$ cat src/rtl/sensor_cmd_if.sv
// Signal bundle between the command sequencer and its neighbours
// (uart_rx, uart_tx and the DHT sensor reader).
//
// Handshake semantics: every *_done, tx_start and sensor_req line is a
// single-cycle strobe, and the data that goes with it is valid in that same
// cycle. rx_byte goes with rx_done. sensor_error, sensor_hum and sensor_temp
// go with sensor_done. tx_byte is presented with tx_start and stays stable
// until tx_done. tx_active is a level that means "uart_tx cannot accept a
// start".
interface sensor_cmd_if;
    logic       rx_done;
    logic [7:0] rx_byte;
    logic       tx_start;
    logic [7:0] tx_byte;
    logic       tx_active;
    logic       tx_done;
    logic       sensor_req;
    logic [4:0] sensor_addr;
    logic       sensor_done;
    logic       sensor_error;
    logic [7:0] sensor_hum;
    logic [7:0] sensor_temp;
    logic       busy;

    modport master (
        input  rx_done, rx_byte, tx_active, tx_done,
               sensor_done, sensor_error, sensor_hum, sensor_temp,
        output tx_start, tx_byte, sensor_req, sensor_addr, busy
    );

    modport slave (
        output rx_done, rx_byte, tx_active, tx_done,
               sensor_done, sensor_error, sensor_hum, sensor_temp,
        input  tx_start, tx_byte, sensor_req, sensor_addr, busy
    );
endinterface

$ cat src/rtl/sensor_cmd_controller.sv
// Command sequencer. It takes 2-byte (command, address) requests from uart_rx,
// runs a sensor read when the command needs one, and sends a 2-byte
// (code, data) reply through uart_tx. It can also send periodic reports
// while continuous mode is on.
module sensor_cmd_controller #(
    parameter int NUM_SENSORS    = 1,
    parameter int BYTE_TIMEOUT   = 50_000_000,
    parameter int SENSOR_TIMEOUT = 100_000_000,
    parameter int CONT_PERIOD    = 100_000_000
) (
    input  logic         clock,
    input  logic         reset_n,
    sensor_cmd_if.master bus,
    output logic [3:0]   dbg_state
);
    typedef enum logic [3:0] {
        IDLE       = 4'd0,
        WAIT_ADDR  = 4'd1,
        DECODE     = 4'd2,
        SENSE_REQ  = 4'd3,
        SENSE_WAIT = 4'd4,
        SEND_CODE  = 4'd5,
        WAIT_CODE  = 4'd6,
        SEND_DATA  = 4'd7,
        WAIT_DATA  = 4'd8
    } state_t;

    // Last counter value before each timeout or period wrap fires
    localparam logic [31:0] BYTE_LAST   = 32'(BYTE_TIMEOUT - 1);
    localparam logic [31:0] SENSOR_LAST = 32'(SENSOR_TIMEOUT - 1);
    localparam logic [31:0] PERIOD_LAST = 32'(CONT_PERIOD - 1);

    state_t      state;
    logic [7:0]  cmd_q;
    logic [7:0]  addr_q;
    logic [7:0]  code_q;
    logic [7:0]  data_q;
    logic [31:0] tmo_cnt;
    logic [31:0] per_cnt;
    logic        cont_on;
    logic        cont_hum;
    logic [4:0]  cont_addr;
    logic        pending;
    logic        tick;
    logic        req_bad;

    assign tick      = cont_on && (per_cnt == PERIOD_LAST);
    assign req_bad   = (cmd_q > 8'h05) || (addr_q >= 8'(NUM_SENSORS));
    assign bus.busy  = (state != IDLE);
    assign dbg_state = state;

    // Request sequencer, period counter and registered strobe outputs
    always_ff @(posedge clock or negedge reset_n) begin
        if (!reset_n) begin
            state           <= IDLE;
            bus.tx_start    <= 1'b0;
            bus.tx_byte     <= 8'h00;
            bus.sensor_req  <= 1'b0;
            bus.sensor_addr <= 5'd0;
            cmd_q           <= 8'h00;
            addr_q          <= 8'h00;
            code_q          <= 8'h00;
            data_q          <= 8'h00;
            tmo_cnt         <= 32'd0;
            per_cnt         <= 32'd0;
            cont_on         <= 1'b0;
            cont_hum        <= 1'b0;
            cont_addr       <= 5'd0;
            pending         <= 1'b0;
        end else begin
            bus.tx_start   <= 1'b0;
            bus.sensor_req <= 1'b0;

            // The period counter runs whatever the FSM is doing.
            // Ticks that arrive while busy merge into the one pending flag.
            if (cont_on) begin
                if (tick) begin
                    per_cnt <= 32'd0;
                    pending <= 1'b1;
                end else begin
                    per_cnt <= per_cnt + 32'd1;
                end
            end

            case (state)
                IDLE: begin
                    if (bus.rx_done) begin
                        // A host request beats a pending report.
                        // The report stays pending until the host request is served.
                        cmd_q   <= bus.rx_byte;
                        tmo_cnt <= 32'd0;
                        state   <= WAIT_ADDR;
                    end else if (pending) begin
                        // A tick in this same cycle keeps the flag set.
                        pending         <= tick;
                        cmd_q           <= cont_hum ? 8'h02 : 8'h01;
                        addr_q          <= {3'b000, cont_addr};
                        bus.sensor_addr <= cont_addr;
                        bus.sensor_req  <= 1'b1;
                        state           <= SENSE_REQ;
                    end
                end
                WAIT_ADDR: begin
                    if (bus.rx_done) begin
                        addr_q <= bus.rx_byte;
                        state  <= DECODE;
                    end else if (tmo_cnt == BYTE_LAST) begin
                        state <= IDLE;
                    end else begin
                        tmo_cnt <= tmo_cnt + 32'd1;
                    end
                end
                DECODE: begin
                    data_q <= 8'h00;
                    if (req_bad) begin
                        code_q <= 8'hFF;
                        state  <= SEND_CODE;
                    end else begin
                        case (cmd_q)
                            8'h03, 8'h04: begin
                                cont_on   <= 1'b1;
                                cont_hum  <= (cmd_q == 8'h04);
                                cont_addr <= addr_q[4:0];
                                per_cnt   <= 32'd0;
                                pending   <= 1'b0;
                                code_q    <= (cmd_q == 8'h04) ? 8'h0B : 8'h0A;
                                state     <= SEND_CODE;
                            end
                            8'h05: begin
                                cont_on <= 1'b0;
                                per_cnt <= 32'd0;
                                pending <= 1'b0;
                                code_q  <= 8'h0C;
                                state   <= SEND_CODE;
                            end
                            default: begin
                                bus.sensor_addr <= addr_q[4:0];
                                bus.sensor_req  <= 1'b1;
                                state           <= SENSE_REQ;
                            end
                        endcase
                    end
                end
                SENSE_REQ: begin
                    tmo_cnt <= 32'd0;
                    state   <= SENSE_WAIT;
                end
                SENSE_WAIT: begin
                    if (bus.sensor_done) begin
                        state <= SEND_CODE;
                        if (bus.sensor_error) begin
                            code_q <= 8'h1F;
                            data_q <= 8'h00;
                        end else begin
                            case (cmd_q)
                                8'h01: begin
                                    code_q <= 8'h01;
                                    data_q <= bus.sensor_temp;
                                end
                                8'h02: begin
                                    code_q <= 8'h02;
                                    data_q <= bus.sensor_hum;
                                end
                                default: begin
                                    code_q <= 8'h07;
                                    data_q <= 8'h00;
                                end
                            endcase
                        end
                    end else if (tmo_cnt == SENSOR_LAST) begin
                        code_q <= 8'h1F;
                        data_q <= 8'h00;
                        state  <= SEND_CODE;
                    end else begin
                        tmo_cnt <= tmo_cnt + 32'd1;
                    end
                end
                SEND_CODE: begin
                    if (!bus.tx_active) begin
                        bus.tx_start <= 1'b1;
                        bus.tx_byte  <= code_q;
                        state        <= WAIT_CODE;
                    end
                end
                WAIT_CODE: begin
                    if (bus.tx_done) begin
                        state <= SEND_DATA;
                    end
                end
                SEND_DATA: begin
                    if (!bus.tx_active) begin
                        bus.tx_start <= 1'b1;
                        bus.tx_byte  <= data_q;
                        state        <= WAIT_DATA;
                    end
                end
                WAIT_DATA: begin
                    if (bus.tx_done) begin
                        state <= IDLE;
                    end
                end
                default: state <= IDLE;
            endcase
        end
    end
endmodule

$ cat src/flat_wrapper.sv
// flat-port wrapper written by rule: the top's interface ports become plain ports
module sensor_cmd_controller_flat 
#(
    parameter int NUM_SENSORS    = 1,
    parameter int BYTE_TIMEOUT   = 50_000_000,
    parameter int SENSOR_TIMEOUT = 100_000_000,
    parameter int CONT_PERIOD    = 100_000_000
)
  (clock, reset_n, dbg_state, bus_rx_done, bus_rx_byte, bus_tx_active, bus_tx_done, bus_sensor_done, bus_sensor_error, bus_sensor_hum, bus_sensor_temp, bus_tx_start, bus_tx_byte, bus_sensor_req, bus_sensor_addr, bus_busy);
  sensor_cmd_if bus_i ();
  input  logic clock;
  input  logic reset_n;
  output logic [3:0] dbg_state;
  input wire logic [$bits(bus_i.rx_done)-1:0] bus_rx_done;
  input wire logic [$bits(bus_i.rx_byte)-1:0] bus_rx_byte;
  input wire logic [$bits(bus_i.tx_active)-1:0] bus_tx_active;
  input wire logic [$bits(bus_i.tx_done)-1:0] bus_tx_done;
  input wire logic [$bits(bus_i.sensor_done)-1:0] bus_sensor_done;
  input wire logic [$bits(bus_i.sensor_error)-1:0] bus_sensor_error;
  input wire logic [$bits(bus_i.sensor_hum)-1:0] bus_sensor_hum;
  input wire logic [$bits(bus_i.sensor_temp)-1:0] bus_sensor_temp;
  output wire logic [$bits(bus_i.tx_start)-1:0] bus_tx_start;
  output wire logic [$bits(bus_i.tx_byte)-1:0] bus_tx_byte;
  output wire logic [$bits(bus_i.sensor_req)-1:0] bus_sensor_req;
  output wire logic [$bits(bus_i.sensor_addr)-1:0] bus_sensor_addr;
  output wire logic [$bits(bus_i.busy)-1:0] bus_busy;
  assign bus_i.rx_done = bus_rx_done;
  assign bus_i.rx_byte = bus_rx_byte;
  assign bus_i.tx_active = bus_tx_active;
  assign bus_i.tx_done = bus_tx_done;
  assign bus_i.sensor_done = bus_sensor_done;
  assign bus_i.sensor_error = bus_sensor_error;
  assign bus_i.sensor_hum = bus_sensor_hum;
  assign bus_i.sensor_temp = bus_sensor_temp;
  assign bus_tx_start = bus_i.tx_start;
  assign bus_tx_byte = bus_i.tx_byte;
  assign bus_sensor_req = bus_i.sensor_req;
  assign bus_sensor_addr = bus_i.sensor_addr;
  assign bus_busy = bus_i.busy;
  sensor_cmd_controller #(.NUM_SENSORS(NUM_SENSORS), .BYTE_TIMEOUT(BYTE_TIMEOUT), .SENSOR_TIMEOUT(SENSOR_TIMEOUT), .CONT_PERIOD(CONT_PERIOD)) u_core (.clock(clock), .reset_n(reset_n), .bus(bus_i), .dbg_state(dbg_state));
endmodule
$ cat config.mk
export PLATFORM = asap7
export DESIGN_NAME = sensor_cmd_controller_flat
export DESIGN_NICKNAME = d
export VERILOG_FILES = /design/src/rtl/sensor_cmd_if.sv /design/src/rtl/sensor_cmd_controller.sv /design/src/flat_wrapper.sv
export SDC_FILE = /design/constraint.sdc
export NUM_CORES = 1
export LEC_CHECK = 0
export ABC_AREA = 1
export BUFFER_PORTS_ARGS = -buffer_cell BUFx2_ASAP7_75t_R
export CORE_MARGIN = 1
export CORE_UTILIZATION = 50
export CORNER = TC
export CTS_BUF_LIST = BUFx4_ASAP7_75t_R
export CTS_CLUSTER_SIZE = 10
export DETAILED_ROUTE_END_ITERATION = 10
export GPL_ROUTABILITY_DRIVEN = 0
export PLACE_DENSITY = 0.67
export SLEW_MARGIN = 10
export SYNTH_ARGS = -nofsm -noshare
export SYNTH_HDL_FRONTEND = slang
export SYNTH_SLANG_ARGS = --single-unit
$ cat constraint.sdc
# times in ps, capacitances in fF
create_clock -name clock -period 743 [get_ports clock]
set_input_delay 0 -clock clock [delete_from_list [all_inputs] [get_ports clock]]
set_output_delay 0 -clock clock [all_outputs]
set_load 2 [all_outputs]
==> impl_metrics.ini, run 1 <==
[clock_tree]
clk_latency_ps = 77
cts.reportedPaths.clkPinSlew_ps = 26
clk_path_buf_depth = 2
cts_tree = built
clockRootBuffer = BUFx4
numCtsBuffers = 17
clock_sinks = 121
postCtsSetupBuffers = 0
postCtsHoldBufs = 102
htree_levels = 4

[power_and_ir_drop]
p_leak_nw = 108
vdd_drop_max_uv = 2840
p_sw_frac = 0.523
share_comb_of_total_power = 0.499
seqPwrFrac = 0.295
p_int_mw = 0.334
cellPowerDensity_nw_per_um2 = 4880
switching_power_mw = 0.366
p_clk_frac = 0.205

[routing]
drc_errors = 0
detail_route.wl_per_cell_um = 1.84
vias = 8722
drt_iter0_drc = 217
dr.pass1.iters = 3
vias_per_cell = 6.70
wirelength_mm = 2.39
ant_nets = 0

[yosys]
synthTopCellsByArea = DFFASRHQNx1, OAI21x1, NOR2x1, NAND2x1, INVx1
synth-seq-cells = 121
netlist_instances = 904
synth_comb_area_leader = simple AND/OR/NAND/NOR gates
synth_seq_area_share = 0.375
synth_fa_ha_area_frac = 0
synth_xor_area_frac = 0.0407
ys_warn_count = 1
synthDistinctLibCells = 33
synth_simple_gate_area_frac = 0.311
avgSynthCellArea_um2 = 0.135
netlist_area_um2 = 122
synth_compound_area_frac = 0.203
yosysTopAreaCell = DFFASRHQNx1
yosysTopAreaCellShare = 0.375

[finish]
n_antenna_cell = 0
drive_above_1_share = 0.276
final_common_cell = BUFx2
final_cell_mix = BUFx2, OAI21x1, DFFASRHQNx1, TIEHIx1, INVx1
ff_latch_area_um2 = 45.9
syn2layout_area_growth_pct = 17.4
multi_input_area_um2 = 67.8
post-route-util = 0.597
fillCellCount = 1365
final_net_count = 1206

[die]
rows = 57
fp.dieH_um = 17.6
fp.dieArea_um2 = 311
coreArea_um2 = 240
start_util = 0.509
die_w_um = 17.6
ioPinCount = 51

[global_route]
grt_pass1_wl_mm = 3.93
grt_pass1_vias = 7945
grt_max_degree = 71
gr-total-overflow = 0
grtUsageTotal = 0.0975

[timing]
fin_ws_ps = 270
worstMarginPinSlew_ps = 194
maxSlewHeadroom = 0.393
finalCriticalPeriod_ps = 473
max_freq_mhz = 2110
rsz0062_at_grt = false
fin_tns_setup_ps = 0
period_share = 0.636
finalHoldViolCount = 1
drv_slew = 0
setup-violations-final = 0
fin_skew_ps = 6.64
whs_ps = -1.44

[critical_path]
path_buf_inv = 2
crit_path_end_kind = flip-flop
startpoint_type = flip-flop
slowest_stage = INVx2
arrival_ps = 529
critPathTopFamily = simple AND/OR/NAND/NOR gates
slowest_delay_ps = 95
critical_path_required_ps = 799
path_class = reg -> reg
worstPathCellList = INVx2, AND3x1, NOR2x1, INVx2, OA21x2, OAI21x1, OAI21x1
critPathMaxFanout = 24

[place]
dp_slack_ps = 275
io_buffers = 50
hpwl_mm = 1.70

[worst_hold_path]
hold_class = in -> async

[outcome]
status = finished, violations left
violations = hold timing

[flow_run]
cap_violations = 0
metrics by stage:
step / hold WS (ps) / cell area [um^2] / cells / total power, mW
floorplan: -21.2 / 127 / 1024 / 0.512
global placement: 23.3 / 132 / 1168 / 0.546
detailed placement: 24.1 / 132 / 1168 / 0.546
CTS: 0.508 / 143 / 1302 / 0.702
global route: 0.127 / 143 / 1302 / 0.729
finish: -1.44 / 143 / 1302 / 0.700
area by class of cell:
class | count | share of cell area
Tie cell | 121 | 0.0369
Tap cell | 114 | 0.0232
Clock inverter | 14 | 0.0127
Inverter | 127 | 0.0411
Clock buffer | 18 | 0.0128
Multi-Input combinational cell | 630 | 0.472
Timing Repair Buffer | 157 | 0.0811
Sequential cell | 121 | 0.320
routing by layer:
| layer | track usage | wire length [um] | vias to the layer above |
|---|---|---|---|
| M1 | - | - | 3368 |
| M2 | 0.241 | 966 | 4929 |
| M3 | 0.199 | 1220 | 392 |
| M4 | 0.0206 | 183 | 33 |
| M5 | 0.0157 | 25 | 0 |
| M6 | 0 | 0 | 0 |
| M7 | 0 | 0 | - |
power by group through the flow:
stage          clock network, mW  logic, mW  registers [mW]
2_1_floorplan                  0      0.308           0.204
3_3_place_gp                   0      0.335           0.211
3_5_place_dp                   0      0.334           0.212
4_1_cts                    0.145      0.350           0.207
5_1_grt                    0.151      0.368           0.210
6_report                   0.144      0.350           0.207
synth_stat cells:
cell         instances
BUFx3                2
AND2x2              31
BUFx4f               1
INVx4                4
NAND2x2             14
OAI22x1              4
OR4x1                7
AND2x4               2
OR2x2                9
BUFx6f               5
NOR2x2              28
BUFx2               15
AOI22x1             10
INVx2               11
OAI21x1            137
NAND3x1             19
XNOR2x2              4
AND3x1              28
INVx1              112
NOR2x1             102
OA21x2               8
BUFx12f              2
AOI21x1             18
AO21x2               1
AO21x1              41
OR3x1               18
AOI211x1             1
XOR2x2              27
AND4x1              29
DFFASRHQNx1        121
NAND2x1             87
NOR3x1               5
TIEHIx1              1
final timing paths:
check	start	end	slack, ps	depth (start not counted)
min	reset_n	u_core.tmo_cnt[21]	-1	5
max in group asynchronous	reset_n	u_core.tmo_cnt[7]	676	5
max	u_core.dbg_state[0]	u_core.tmo_cnt[25]	270	7
min reg2reg	u_core.bus.sensor_addr[0]	u_core.bus.sensor_addr[0]	55	1
min in group clock	bus_rx_byte[6]	u_core.cmd_q[6]	3	7
max reg2reg	u_core.dbg_state[0]	u_core.tmo_cnt[25]	270	7
worst min-delay path: stages:
cell   delay [ps]
BUFx2          13
BUFx2          15
BUFx2          16
BUFx3          21
BUFx8          44
kinds of logic after synthesis:
family | after synthesis
AOI/OAI and AO/OA | 220
buffers and inverters | 152
xor gates and xnor gates | 31
DFF | 121
and+or+nand+nor | 379
other | 1
sequential cells by signal, indices dropped and copies added (netlist names):
name and flops:
u_core.pending 1, u_core.per_cnt 32, u_core.bus.tx_byte 8, u_core.bus.sensor_addr 5, u_core.cont_on 1, u_core.cont_hum 1
u_core.cmd_q 8, u_core.cont_addr 5, u_core.tmo_cnt 32, u_core.code_q 6, u_core.dbg_state 4, u_core.bus.sensor_req 1
u_core.addr_q 8, u_core.data_q 8, u_core.bus.tx_start 1
Note: power is estimated with default switching activity, not from simulation.
==> run 2: changes to the inputs <==
- ABC_AREA: 1 -> 0
- PLACE_DENSITY: 0.67 -> 0.7
- clock period: 743 -> 420 ps (I/O delays scaled with it)
==> run 2 against run 1 <==
The run now ends clean. Critical endpoint is now u_core.tmo_cnt[16]. Die area decreased by 15%. Final cell count decreased by 20%. Critical path type unchanged. Synthesized area decreased by 17%. First-iteration DRC count is 1.4% lower. Synthesized cell count down 23%. Non-clock buffer count shrank 27. Flip-flop and latch count did not move. Clock power is 56% higher. Setup slack got worse by 250 ps. Highest routed layer unchanged. Final area fell by 17%.
==> impl_metrics.ini, run 2 <==
[outcome]
status = completed

[global_route]
grtUsageTotal = 0.0979
gr-total-overflow = 0
grt_max_degree = 51
grt_pass1_wl_mm = 3.40
grt_pass1_vias = 7032

[critical_path]
critPathTopFamily = simple AND/OR/NAND/NOR gates
path_class = reg -> reg
path_buf_inv = 0
slowest_stage = DFFASRHQNx1
critical_path_required_ps = 477
arrival_ps = 453
startpoint_type = flip-flop
critPathMaxFanout = 11
crit_path_frequent_cell = OR4x1
slowest_delay_ps = 79
crit_path_end_kind = flip-flop
worstPathCellList = OR4x1, OR2x2, OR4x1, OA21x2, NAND2x1, AO33x2

[place]
dp_slack_ps = 31.9
hpwl_mm = 1.49
io_buffers = 50
dp_cells = 952

[yosys]
synthDistinctLibCells = 38
synth_seq_area_share = 0.452
synth_common_cells = DFFASRHQNx1, INVx1, OR3x1
avgSynthCellArea_um2 = 0.146
yosysTopAreaCellShare = 0.452
yosysTopAreaCell = DFFASRHQNx1
ys_warn_count = 1
netlist_instances = 694
netlist_area_um2 = 102
synthArstFlopShare = 1.00
synthTopCellsByArea = DFFASRHQNx1, OR3x1, AND3x1, INVx1, OAI21x1
synth-seq-cells = 121
ys.flop_type = DFFASRHQNx1
synthMostInstantiatedCell = DFFASRHQNx1

[routing]
ant_nets = 0
detail_route.wl_per_cell_um = 2.01
drc_errors = 0
drt_iter0_drc = 214
vias_per_cell = 7.46
wirelength_mm = 2.10
dr.pass1.iters = 4
vias = 7783

[die]
fp.dieArea_um2 = 264
start_util = 0.509
coreArea_um2 = 199
fp.dieH_um = 16.3
rows = 52
die_w_um = 16.3
ioPinCount = 51

[finish]
n_antenna_cell = 0
top_regs = u_core.per_cnt (32), u_core.tmo_cnt (32)
syn2layout_area_growth_pct = 17.7
final_net_count = 957
fin_cells = 1043
final_cell_mix = DFFASRHQNx1, TIEHIx1, BUFx2
drive_above_1_share = 0.289

[power_and_ir_drop]
p_leak_nw = 82.6
vdd_drop_max_uv = 3000
cellPowerDensity_nw_per_um2 = 9970

[timing]
finalHoldViolCount = 0
maxSlewHeadroom = 0.262
period_share = 0.943
worstMarginPinSlew_ps = 236
drv_slew = 0
whs_ps = 3.56
fin_ws_ps = 24.0
rsz0062_at_grt = false
max_freq_mhz = 2530
setup-violations-final = 0
fin_skew_ps = 4.84
fin_tns_setup_ps = 0
finalCriticalPeriod_ps = 396

[clock_tree]
cts.repair.resized = 0
clock_sinks = 121
cts.reportedPaths.clkPinSlew_ps = 21
clockRootBuffer = BUFx4
cts_tree = built
clk_path_buf_depth = 2
clk_latency_ps = 75
htree_levels = 4
numCtsBuffers = 17

[worst_hold_path]
hold_class = in -> reg

[flow_run]
cap_violations = 0
## run 2: final cells by class
| cell class | instances | area, um^2 |
|---|---|---|
| tie cells | 121 | 5.29 |
| multi-input cells | 451 | 48.9 |
| well taps | 104 | 3.03 |
| fillers | 1023 | 79.8 |
| repair buffers | 130 | 9.86 |
| clock inverters | 14 | 1.04 |
| inverters | 84 | 3.70 |
| clock buffers | 18 | 1.84 |
| flip-flops and latches | 121 | 45.9 |
## run 2: path summary, 6_finish.rpt
check / cells after the start / endpoint / slack [ps] / start
worst max-delay path: 6 / u_core.tmo_cnt[16] / 24 / u_core.tmo_cnt[1]
worst min-delay path: 5 / u_core.cmd_q[3] / 4 / bus_rx_byte[3]
worst max register to register: 6 / u_core.tmo_cnt[16] / 24 / u_core.tmo_cnt[1]
worst min register to register: 1 / u_core.code_q[4] / 56 / u_core.code_q[4]
max in group asynchronous: 5 / u_core.data_q[2] / 337 / reset_n
min in group asynchronous: 6 / u_core.bus.sensor_addr[1] / 13 / reset_n
## run 2: what timing repair did
item | in CTS | in global routing
setup buffers | 0 | 0
endpoints found under the hold margin | 82 | 4
hold buffers | 56 | 3
## run 2: power by group
part	switching [mW]	leakage (nW)	total, mW	internal [mW]
combinational	0.321	60.8	0.564	0.243
clock	0.135	3.25	0.224	0.0884
sequential	0.0661	18.5	0.405	0.339
## run 2: worst min-delay path, stage by stage
cell	delay, ps
BUFx2	15
BUFx2	18
BUFx2	19
AO32x1	23
BUFx2	18
## run 2: logic make-up (layout without fill, tap and decap cells)
kind of cell,count (synthesis),in the layout,synth area share
and+or+nand+nor,270,270,0.249
buffers and inverters,121,246,0.0662
other,1,121,0.000431
xor gates and xnor gates,9,9,0.0142
DFF,121,121,0.452
AOI/OAI and AO/OA,172,172,0.218
## run 2: metal layers
layer | track usage | routed length, um | vias to the layer above
M1 | - | - | 2850
M5 | 0.0195 | 42 | 0
M2 | 0.228 | 746 | 4350
M7 | 0 | 0 | -
M3 | 0.200 | 1080 | 529
M4 | 0.0302 | 233 | 54
M6 | 0 | 0 | 0
## run 2: per-stage QoR
| step | utilization | instance area (um^2) | total power [mW] |
|---|---|---|---|
| floorplan | - | 107 | 0.865 |
| global placement | 0.564 | 112 | 0.943 |
| detailed placement | 0.564 | 112 | 0.951 |
| CTS | 0.598 | 119 | 1.19 |
| global route | 0.600 | 120 | 1.24 |
| finish | 0.600 | 120 | 1.19 |
==> run 3: changes to the inputs <==
- GPL_ROUTABILITY_DRIVEN: 0 -> unset
- REMOVE_ABC_BUFFERS: unset -> 1
- TNS_END_PERCENT: unset -> 10
==> run 3 against run 2 <==
Clock power is 4% higher. Combinational power is 2% higher. Utilization is 0.15 points higher. Non-clock buffer count is 1 higher. Worst hold slack better by 0.88 ps. Sequential share of layout area is 0.098 points lower. Sequential power is 3% lower. First-iteration DRC count is 23% lower. Via count is 2.2% lower. Count of clock-buffer cells in the layout is 1 lower. Total power is 0.84% higher. Highest routed layer unchanged.
==> impl_metrics.ini, run 3 (synthesized netlist as in run 2, its figures left out) <==
[timing]
maxSlewHeadroom = 0.302
finalHoldViolCount = 0
worstMarginPinSlew_ps = 223
max_freq_mhz = 2550
fin_skew_ps = 6.45
drv_slew = 0
finalCriticalPeriod_ps = 392
rsz0062_at_grt = false
period_share = 0.932
setup-violations-final = 0

[place]
place_congestion = 0.565
dp_cells = 953
hpwl_mm = 1.48
io_buffers = 50

[routing]
vias_per_cell = 7.29
drc_errors = 0
detail_route.wl_per_cell_um = 1.97
wirelength_mm = 2.05
ant_nets = 0
vias = 7615
drt_iter0_drc = 164
dr.pass1.iters = 4

[finish]
ff_latch_area_um2 = 45.9
fillCellCount = 1056
final_cell_mix = DFFASRHQNx1, TIEHIx1, BUFx2
fin_cells = 1044
drive_above_1_share = 0.289
multi_input_area_um2 = 48.9
syn2layout_area_growth_pct = 18.0
top_regs = u_core.per_cnt (32), u_core.tmo_cnt (32)
final_net_count = 958
n_antenna_cell = 0

[die]
fp.dieArea_um2 = 264
start_util = 0.509
coreArea_um2 = 199
die_w_um = 16.3
rows = 52
ioPinCount = 51
fp.dieH_um = 16.3

[global_route]
grt_max_degree = 92
gr-total-overflow = 0
grtUsageTotal = 0.0959
grt_pass1_wl_mm = 3.36
grt_pass1_vias = 7024

[clock_tree]
numCtsBuffers = 17
clk_path_buf_depth = 2
cts.repair.resized = 0
clockRootBuffer = BUFx4
clk_latency_ps = 76
clock_sinks = 121
cts_tree = built
cts.reportedPaths.clkPinSlew_ps = 24
postCtsSetupBuffers = 0
htree_levels = 4

[critical_path]
critPathLaunch = u_core.tmo_cnt[1]
reg2reg_from = u_core.tmo_cnt[1]
slowest_delay_ps = 79
slowest_stage = DFFASRHQNx1
path_class = reg -> reg
critical_path_required_ps = 476
startpoint_type = flip-flop
worstPathCellList = OR4x1, OR5x1, NOR2x1, AO22x1, BUFx6f, OR3x1, OA211x2
crit_path_end_kind = flip-flop
critPathMaxFanout = 11
arrival_ps = 448

[power_and_ir_drop]
p_int_mw = 0.674
p_clk_frac = 0.194
design_power_total_mw = 1.20
switching_power_mw = 0.528
vdd_drop_max_uv = 3460
p_leak_nw = 83.2
p_sw_frac = 0.439
share_comb_of_total_power = 0.478
seqPwrFrac = 0.328
cellPowerDensity_nw_per_um2 = 10000

[outcome]
status = completed

[worst_hold_path]
hp-start = bus_sensor_hum[7]
hold_class = in -> reg

[flow_run]
cap_violations = 0
[run 3: cell types whose count changed in the layout (fill, tap and decap cells not counted)]
cell    change
BUFx4       -1
BUFx6f      +1
INVx2       -5
INVx3       +1
INVx4       +3
INVx5       +1
INVx6       +1
[run 3: critical path: cells and delay by family (launching register included)]
| family | cells | cell delay, ps |
|---|---|---|
| AOI/OAI and AO/OA | 2 | 84 |
| buffers and inverters | 1 | 36 |
| DFF | 1 | 79 |
| and+or+nand+nor | 4 | 169 |
[run 3: area by class of cell]
type / count / area share
Clock buffer: 17 / 0.0145
Clock inverter: 15 / 0.0108
Multi-Input combinational cell: 451 / 0.408
Timing Repair Buffer: 131 / 0.0834
Tap cell: 104 / 0.0253
Tie cell: 121 / 0.0442
Sequential cell: 121 / 0.383
Inverter: 84 / 0.0309
[run 3: timing repair]
action,CTS,global route
endpoints found under the setup margin,0,0
hold buffers,58,1
endpoints found under the hold margin,65,5
[run 3: final timing paths]
path / to / slack, ps / cells past startpoint
worst max-delay path: u_core.tmo_cnt[26] / 28 / 7
worst min-delay path: u_core.data_q[7] / 4 / 5
worst max register to register: u_core.tmo_cnt[26] / 28 / 7
worst min register to register: u_core.bus.tx_byte[0] / 56 / 1
max in group asynchronous: u_core.bus.sensor_addr[2] / 336 / 6
min in group asynchronous: u_core.per_cnt[17] / 6 / 6
[run 3: through the flow]
stage	instance area [um^2]	TNS [ps]	hold slack (ps)	worst slack, ps	utilization
2_1_floorplan	104	-72.3	-21.2	-9.43	-
3_3_place_gp	113	0	13.9	41.6	0.564
3_5_place_dp	113	0	14.3	35.9	0.564
4_1_cts	120	0	1.45	33.3	0.601
5_1_grt	120	0	0.396	22.0	0.601
6_report	120	0	4.44	28.4	0.601
[run 3: routing by layer]
layer / GRT usage / routed length [um] / vias up
M1: - / - / 2852
M2: 0.228 / 769 / 4232
M3: 0.195 / 1050 / 479
M4: 0.0283 / 194 / 52
M5: 0.0168 / 40 / 0
M6: 0 / 0 / 0
M7: 0 / 0 / -
[run 3: power groups by stage]
stage,Clock (mW),Combinational [mW],Sequential (mW)
2_1_floorplan,0,0.424,0.403
3_3_place_gp,0,0.543,0.400
3_5_place_dp,0,0.552,0.401
4_1_cts,0.236,0.571,0.394
5_1_grt,0.247,0.602,0.399
6_report,0.234,0.575,0.394
